<file path="src/rtl/ahb2_cmd_master.sv">
// ahb2_cmd_master: turns a valid/ready command stream into single NONSEQ
// AHB-Lite transfers. The address phase of the next command overlaps the
// data phase of the current one, so at most two commands are outstanding.
// Completions come back in order on a response port that cannot stall.
module ahb2_cmd_master #(
  parameter int          ADDR_WIDTH = 32,
  parameter logic [3:0]  HPROT_VAL  = 4'b0011
) (
  input  logic                  clk,
  input  logic                  rst_n,
  input  logic                  cmd_valid,
  output logic                  cmd_ready,
  input  logic                  cmd_write,
  input  logic [ADDR_WIDTH-1:0] cmd_addr,
  input  logic [1:0]            cmd_size,
  input  logic [31:0]           cmd_wdata,
  output logic                  rsp_valid,
  output logic                  rsp_write,
  output logic [31:0]           rsp_rdata,
  output logic                  rsp_err,
  output logic [1:0]            htrans,
  output logic [ADDR_WIDTH-1:0] haddr,
  output logic                  hwrite,
  output logic [2:0]            hsize,
  output logic [2:0]            hburst,
  output logic [3:0]            hprot,
  output logic [31:0]           hwdata,
  input  logic                  hready,
  input  logic                  hresp,
  input  logic [31:0]           hrdata
);

  localparam logic [1:0] HTRANS_IDLE   = 2'b00;
  localparam logic [1:0] HTRANS_NONSEQ = 2'b10;

  // Address-phase slot. haddr/hwrite/hsize double as its address, direction
  // and size storage: they are only reloaded when a new command is accepted.
  logic                  aph_valid;
  logic [31:0]           aph_wdata;
  // Data-phase slot.
  logic                  dph_valid;
  logic                  dph_write;
  // Set between the two cycles of an ERROR response; blocks new address phases.
  logic                  err_hold;

  logic                  accept;
  logic                  addr_done;
  logic                  dph_done;
  logic                  err_first;
  logic [1:0]            eff_size;
  logic [ADDR_WIDTH-1:0] aligned_addr;

  assign addr_done = (htrans == HTRANS_NONSEQ) && hready;
  assign dph_done  = dph_valid && hready;
  assign err_first = dph_valid && !hready && hresp;
  assign cmd_ready = !err_hold && (!aph_valid || addr_done);
  assign accept    = cmd_valid && cmd_ready;

  assign hburst = 3'b000;
  assign hprot  = HPROT_VAL;

  // Size 3 is illegal and issued as a word; drop the address bits below the size.
  always_comb begin
    // NOTE: every variable gets a default before the branches, so no path can
    // leave it unassigned and infer a latch.
    eff_size     = cmd_size;
    aligned_addr = cmd_addr;
    if (cmd_size == 2'd3) eff_size = 2'd2;
    case (eff_size)
      2'd1:    aligned_addr[0]   = 1'b0;
      2'd2:    aligned_addr[1:0] = 2'b00;
      default: ;
    endcase
  end

  // Address-phase slot and the registered address-phase bus signals.
  always_ff @(posedge clk) begin
    // NOTE: state registers use non-blocking assignments so every flop samples
    // pre-edge values regardless of block evaluation order.
    if (!rst_n) begin
      aph_valid <= 1'b0;
      aph_wdata <= '0;
      htrans    <= HTRANS_IDLE;
      haddr     <= '0;
      hwrite    <= 1'b0;
      hsize     <= 3'b000;
    end else begin
      if (accept) begin
        aph_valid <= 1'b1;
        aph_wdata <= cmd_wdata;
        haddr     <= aligned_addr;
        hwrite    <= cmd_write;
        hsize     <= {1'b0, eff_size};
      end else if (addr_done) begin
        aph_valid <= 1'b0;
      end

      // An ERROR forces IDLE for its second cycle; the held entry is re-driven
      // as a fresh NONSEQ once the ERROR completes.
      if (err_first)
        htrans <= HTRANS_IDLE;
      else if (accept)
        htrans <= HTRANS_NONSEQ;
      else if (addr_done)
        htrans <= HTRANS_IDLE;
      else if (err_hold && dph_done && aph_valid)
        htrans <= HTRANS_NONSEQ;
    end
  end

  // Data-phase slot; write data moves onto hwdata as the address phase completes.
  always_ff @(posedge clk) begin
    if (!rst_n) begin
      dph_valid <= 1'b0;
      dph_write <= 1'b0;
      hwdata    <= '0;
    end else if (addr_done) begin
      dph_valid <= 1'b1;
      dph_write <= hwrite;
      if (hwrite) hwdata <= aph_wdata;
    end else if (dph_done) begin
      dph_valid <= 1'b0;
    end
  end

  // Track the two-cycle ERROR response.
  always_ff @(posedge clk) begin
    if (!rst_n)
      err_hold <= 1'b0;
    else if (dph_done)
      err_hold <= 1'b0;
    else if (err_first)
      err_hold <= 1'b1;
  end

  // One-cycle completion pulse per finished data phase.
  always_ff @(posedge clk) begin
    if (!rst_n) begin
      rsp_valid <= 1'b0;
      rsp_write <= 1'b0;
      rsp_rdata <= '0;
      rsp_err   <= 1'b0;
    end else if (dph_done) begin
      rsp_valid <= 1'b1;
      rsp_write <= dph_write;
      rsp_rdata <= dph_write ? 32'h0 : hrdata;
      rsp_err   <= hresp;
    end else begin
      rsp_valid <= 1'b0;
    end
  end

  a_legal_size: assert property (@(posedge clk) disable iff (!rst_n)
    accept |-> (cmd_size != 2'd3));

endmodule

</file>
<file path="config.mk">
export PLATFORM = ihp-sg13g2
export DESIGN_NAME = ahb2_cmd_master
export DESIGN_NICKNAME = d
export VERILOG_FILES = /design/src/rtl/ahb2_cmd_master.sv
export SDC_FILE = /design/constraint.sdc
export NUM_CORES = 1
export LEC_CHECK = 0
export ABC_AREA = 1
export BUFFER_PORTS_ARGS = -buffer_cell sg13g2_buf_4
export CELL_PAD_IN_SITES_DETAIL_PLACEMENT = 1
export CELL_PAD_IN_SITES_GLOBAL_PLACEMENT = 1
export CORE_MARGIN = 24
export CORE_UTILIZATION = 37
export DETAILED_ROUTE_END_ITERATION = 16
export PLACE_DENSITY = 0.74
export SYNTH_ARGS = -nofsm -noshare
export SYNTH_HDL_FRONTEND = slang
export SYNTH_SLANG_ARGS = --single-unit
</file>
<file path="constraint.sdc">
create_clock -name clk -period 1 [get_ports clk]
set_clock_uncertainty 0.15 [all_clocks]
set_input_delay 0 -clock clk [delete_from_list [all_inputs] [get_ports clk]]
set_output_delay 0 -clock clk [all_outputs]
set_load 0.1 [all_outputs]
</file>
==> results.ini, run 1 <==
[global_routing]
antenna_found_initial=0
grt_pass1_vias=7390
grt_max_degree=17
grt_pass1_wl_um=55380
grt_overflow_total=0
track_usage=0.09322

[floorplanning]
die-area_um2=52830
pin_count=217
die_h_um=229.9
rows=47
start_util=0.3796
coreArea_um2=32230
die_w_um=229.9
tap_cells=0

[clock_tree]
cts_sinks=139
clock_latency_ps=370
htreeDepth=5
clkTransAtPathRegs_ps=20
cts_tree=done
clockBufferDepth=3
ctsRootBufferMaster=buf_8
cts_made_buffers=49

[power]
p_per_area_nw_per_um2=827.8
p_leak_nw=760.0
ir_drop_mv=43.93

[min_path]
hold_end=rsp_rdata[10]
hold_path.class=input pin to flop
min_path_cells=4
worstHoldStart=hrdata[10]

[timing]
hold_viol_final=0
finalCriticalPeriod_ps=1158
post-route-period-util=1.158
worstMarginPinSlew_ps=209.3
rsz0062_at_grt=yes
setup_viol=103
finalSetupTns_ps=-6064
fmax_mhz=863.3
slew_headroom=0.9165
drv_slew=0
drv_fanout=1
timing.final.ws_setup_ps=-158.4

[run_status]
status=finished with violations
violations=max-fanout violations, negative setup slack

[layout]
antenna_cells=0
stdcell_count=1356
areaGrowthSynthToFinish_pct=74.82
multi_input_area_um2=4077
regArea_um2=6817
drive_gt1_frac=0.3569
nets=1451
n_fill_cell=2004

[yosys]
post-synth-top-count-cell=dfrbpq_1
synth_top_area_cell=dfrbpq_1
yosys_register_bits=139
ys_top_cells_by_count=dfrbpq_1 (139), inv_1 (134), nor2_2 (80), nand2_1 (75), o21ai_1 (67)
yosysWarningCount=1
synthTopCellsByArea=dfrbpq_1 (56%), nor2_2 (7.1%), inv_1 (6.0%)
synth-seq-area-share=0.5565
yosysUniqueCellTypes=23
synth.avg_cell_area_um2=15.97
synthFlopType=dfrbpq_1
synth_top_area_frac=0.5565
synth_area_um2=12240
syn_inst=766

[place]
gp_congestion=0.5473
dp_hpwl_um=25540
portBuffers=207
dpl.cell_count=1172

[critical_path]
critical_path_required_ps=1110
crit_arrival_ps=1270
cp_max_fo=8
r2r_end=aph_wdata[19]
worst-r2r-setup-slack_ps=-160
r2r-start=htrans[1]
start_kind=flop
reg2reg_depth=8
end_kind=flop
critPathKind=flop to flop

[route]
route.metal4.wl_um=1116
wirelength_um=37890
wl_per_cell_um=27.94
ant_nets=0
drc=0
drt_iter0_drc=432
metal3_length_um=15230
routed_via_density=4.993
first_pass_iters=4
vias=6771
routed.top_layer=Metal4
metal2Wirelength_um=21540

[run]
drv_cap=0

## how the worst max path moves through the flow
stage / startpoint / to / slack, ps
floorplan: htrans[1] / haddr[1] / -640
CTS: htrans[1] / aph_wdata[30] / -80
global route: htrans[1] / aph_wdata[19] / -210
detailed placement: htrans[1] / haddr[17] / -60
finish: htrans[1] / aph_wdata[19] / -160
global placement: dph_valid / rsp_rdata[8] / -40
## kinds of logic after synthesis
| logic type | share of synthesized area |
|---|---|
| AND/OR/NAND/NOR | 0.2392 |
| buffers and inverters | 0.1249 |
| flip-flops | 0.5565 |
| AO/OA/AOI/OAI | 0.07829 |
| other | 0.001186 |
## placed cells by master, fill, tap and decap left out, types with 25 or more instances in the layout
cell type | synthesis | layout
buf_16 | 5 | 34
nand3_1 | 33 | 33
nor2_1 | 55 | 29
tiehi | 1 | 141
buf_4 | 2 | 211
dfrbpq_1 | 139 | 135
a21oi_1 | 37 | 25
buf_1 | 31 | 50
buf_8 | 3 | 71
dlygate4sd3_1 | 0 | 105
nand2_1 | 75 | 67
nor2_2 | 80 | 106
o21ai_1 | 67 | 67
buf_2 | 26 | 29
nand4_1 | 66 | 66
inv_1 | 134 | 143
## report_power, final
| part | switching (mW) | internal [mW] |
|---|---|---|
| registers | 0.138 | 7.92 |
| clock network | 2.07 | 4.77 |
| logic | 1.57 | 1.23 |
| total | 3.78 | 13.9 |
## stage by stage
stage          total power [mW]  worst slack (ps)  hold WS, ps  instance area, um2    util
6_report                  17.71            -158.4        44.91               21390  0.6636
3_5_place_dp              10.43            -62.09        26.35               17390  0.5394
2_1_floorplan             9.579            -642.6       -50.61               13560       -
4_1_cts                   17.62            -76.86        11.03               20990  0.6512
3_3_place_gp              10.38            -41.87        22.43               17390  0.5394
5_1_grt                   18.27            -208.8        17.93               21390  0.6636
## critical path: stages, from the launching register on
cell	delay, ps
dfrbpq_2	180
nand2_2	60
buf_2	90
nand2_2	50
buf_4	130
buf_8	90
nand4_1	160
nand2_2	90
nor2_2	40
## flip-flops by register name, indices dropped and copies added (netlist names)
| register | count |
|---|---|
| aph_wdata | 32 |
| haddr | 32 |
| hwdata | 32 |
| rsp_rdata | 32 |
| hsize | 2 |
| aph_valid | 1 |
| dph_valid | 1 |
| dph_write | 1 |
| err_hold | 1 |
| htrans | 1 |
| hwrite | 1 |
| rsp_err | 1 |
| rsp_valid | 1 |
| rsp_write | 1 |
## routing by layer
layer | vias to the layer above | track usage
Metal1 | 3568 | -
Metal2 | 3097 | 0.2500
Metal3 | 106 | 0.1322
Metal4 | 0 | 0.004188
Metal5 | - | 0
## area by class of cell
cell class,count,area share
sequential,139,0.3187
clock inverter,11,0.002799
timing repair buffer,451,0.3327
multi-input combinational,423,0.1906
clock buffer,49,0.07031
inverter,135,0.03478
tie,148,0.05021
## timing repair
| action | CTS | global route |
|---|---|---|
| endpoints found under the hold margin | 122 | 1 |
| pin swaps | 8 | 16 |
| setup buffers | 8 | 15 |
| endpoints found under the setup margin | 115 | 134 |
| gates resized for setup | 34 | 46 |
| gates cloned | 0 | 0 |
| hold buffers | 105 | 1 |
No activity file was read; power rests on OpenSTA's default activity.
==> run 2: changes to the inputs <==
--- a/config.mk
+++ b/config.mk
@@ -12,7 +12,7 @@
 export CORE_MARGIN = 24
 export CORE_UTILIZATION = 37
 export DETAILED_ROUTE_END_ITERATION = 16
-export PLACE_DENSITY = 0.74
+export PLACE_DENSITY = 0.83
 export SYNTH_ARGS = -nofsm -noshare
 export SYNTH_HDL_FRONTEND = slang
 export SYNTH_SLANG_ARGS = --single-unit
==> run 2 against run 1 <==
Against the previous run: the flow still finishes with violations (max-fanout violations, negative setup slack); power increased by 1.7%; worst setup slack better by 2.2 ps; die area is the same; core utilization rose by 0.42 points; maximum frequency up 0.19%; critical endpoint is now haddr[8]; count of clock-buffer cells in the layout is 1 higher; sequential power hardly changed; clock power up 2%; sequential share of layout area down 0.20 points; sequential cell count is the same.
==> results.ini, run 2 (synthesis results as in run 1) <==
[run]
drv_cap=0

[floorplanning]
die_w_um=229.9
start_util=0.3796
coreArea_um2=32230
pin_count=217
tap_cells=0
rows=47
die_h_um=229.9
die-area_um2=52830

[clock_tree]
cts_tree=done
cts_sinks=139
ctsRootBufferMaster=buf_8
htreeDepth=5
clock_latency_ps=370
cts_made_buffers=49
clockBufferDepth=3
clkTransAtPathRegs_ps=30

[critical_path]
worst-r2r-setup-slack_ps=-160
crit_start=htrans[1]
crit_arrival_ps=1250
critical_path_required_ps=1090
path_cells=nand2_2 -> a21oi_2 -> nand2_2 -> inv_4 -> buf_8 -> buf_16 -> nor2_2 -> nor2_2
r2r-start=htrans[1]
start_kind=flop
critical_path.top_delay_family=simple AND/OR/NAND/NOR gates
critPathKind=flop to flop
slowest_delay_ps=190
cp_max_fo=8
r2r_end=haddr[8]
crit_slowest_cell=dfrbpq_2
cp.depth=8
end_kind=flop
reg2reg_depth=8
crit_end=haddr[8]
critPathBufInv=3

[layout]
final_cell_mix=buf_4 (207), inv_1 (142), tiehi (141)
mostFrequentLayoutCell=buf_4
nets=1451
drive_gt1_frac=0.3596
n_fill_cell=1982
stdcell_count=1357
antenna_cells=0
areaGrowthSynthToFinish_pct=75.92
fin_area_um2=21530
multi_input_area_um2=4113
regArea_um2=6817

[route]
drt_iter0_drc=558
first_pass_iters=5
ant_nets=0
vias=7289
wirelength_um=43730
routed_via_density=5.371
wl_per_cell_um=32.23
drc=0

[place]
portBuffers=207
gp_congestion=0.5550
dp_hpwl_um=25980
dpl_cell_area_um2=17120
dpl.cell_count=1166

[power]
p_leak_nw=744.0
ir_drop_mv=6.765
p_per_area_nw_per_um2=837.0

[timing]
worstMarginPinSlew_ps=232.1
finalSetupTns_ps=-10650
setup_viol=111
rsz0062_at_grt=yes
fmax_mhz=865.0
finalCriticalPeriod_ps=1156
drv_fanout=1
timing.final.ws_setup_ps=-156.1
slew_headroom=0.9075
hold_viol_final=0
post-route-period-util=1.156
drv_slew=0

[global_routing]
grt_max_degree=17
antenna_found_initial=0
grt_overflow_total=0
track_usage=0.1040
grt_pass1_vias=7607
grt_pass1_wl_um=60880

[min_path]
hold_path.class=input pin to flop
min_path_cells=4

[run_status]
status=finished with violations
violations=max-fanout violations, negative setup slack

-- run 2: final cells by class --
type,instances,share of cell area
tie cells,148,0.04990
inverters,135,0.03464
repair buffers,451,0.3347
flip-flops and latches,139,0.3167
clock inverters,11,0.002782
multi-input cells,423,0.1911
clock buffers,50,0.07021
-- run 2: report_power, final --
part	internal, mW	switching (mW)
Combinational	1.27	1.67
Sequential	7.92	0.154
Clock	4.78	2.22
-- run 2: worst min-delay path by stage --
stage                    start             to  slack, ps
global route        hrdata[26]  rsp_rdata[26]         40
global placement    hrdata[20]  rsp_rdata[20]         20
detailed placement   hrdata[3]   rsp_rdata[3]         30
floorplan                hresp        rsp_err        -50
CTS                 hrdata[17]  rsp_rdata[17]         10
finish              hrdata[26]  rsp_rdata[26]         70
-- run 2: worst min-delay path, stage by stage --
cell and delay [ps]:
dlygate4sd3_1 370, buf_4 80, nand3_1 40, o21ai_1 40
-- run 2: stage by stage --
stage / setup slack [ps] / util / hold slack [ps] / power [mW]
floorplan: -642.6 / - / -50.61 / 9.579
global placement: -66.56 / 0.5312 / 21.87 / 10.31
detailed placement: -111.3 / 0.5312 / 25.71 / 10.36
CTS: -85.67 / 0.6494 / 12.18 / 17.64
global route: -196.0 / 0.6678 / 43.81 / 18.49
finish: -156.1 / 0.6678 / 66.03 / 18.02
-- run 2: routing by layer --
| layer | global-route usage | routed length [um] |
|---|---|---|
| Metal2 | 0.2825 | 24780 |
| Metal5 | 0 | 0 |
| Metal3 | 0.1436 | 16820 |
| Metal4 | 0.006281 | 2128 |
-- run 2: repair_timing --
item / 4_1_cts / 5_1_grt
hold buffers: 105 / 0
endpoints found under the setup margin: 126 / 138
pin swaps: 34 / 34
resized for setup: 53 / 67
hold endpoints to repair: 125 / 0
setup buffers: 10 / 16
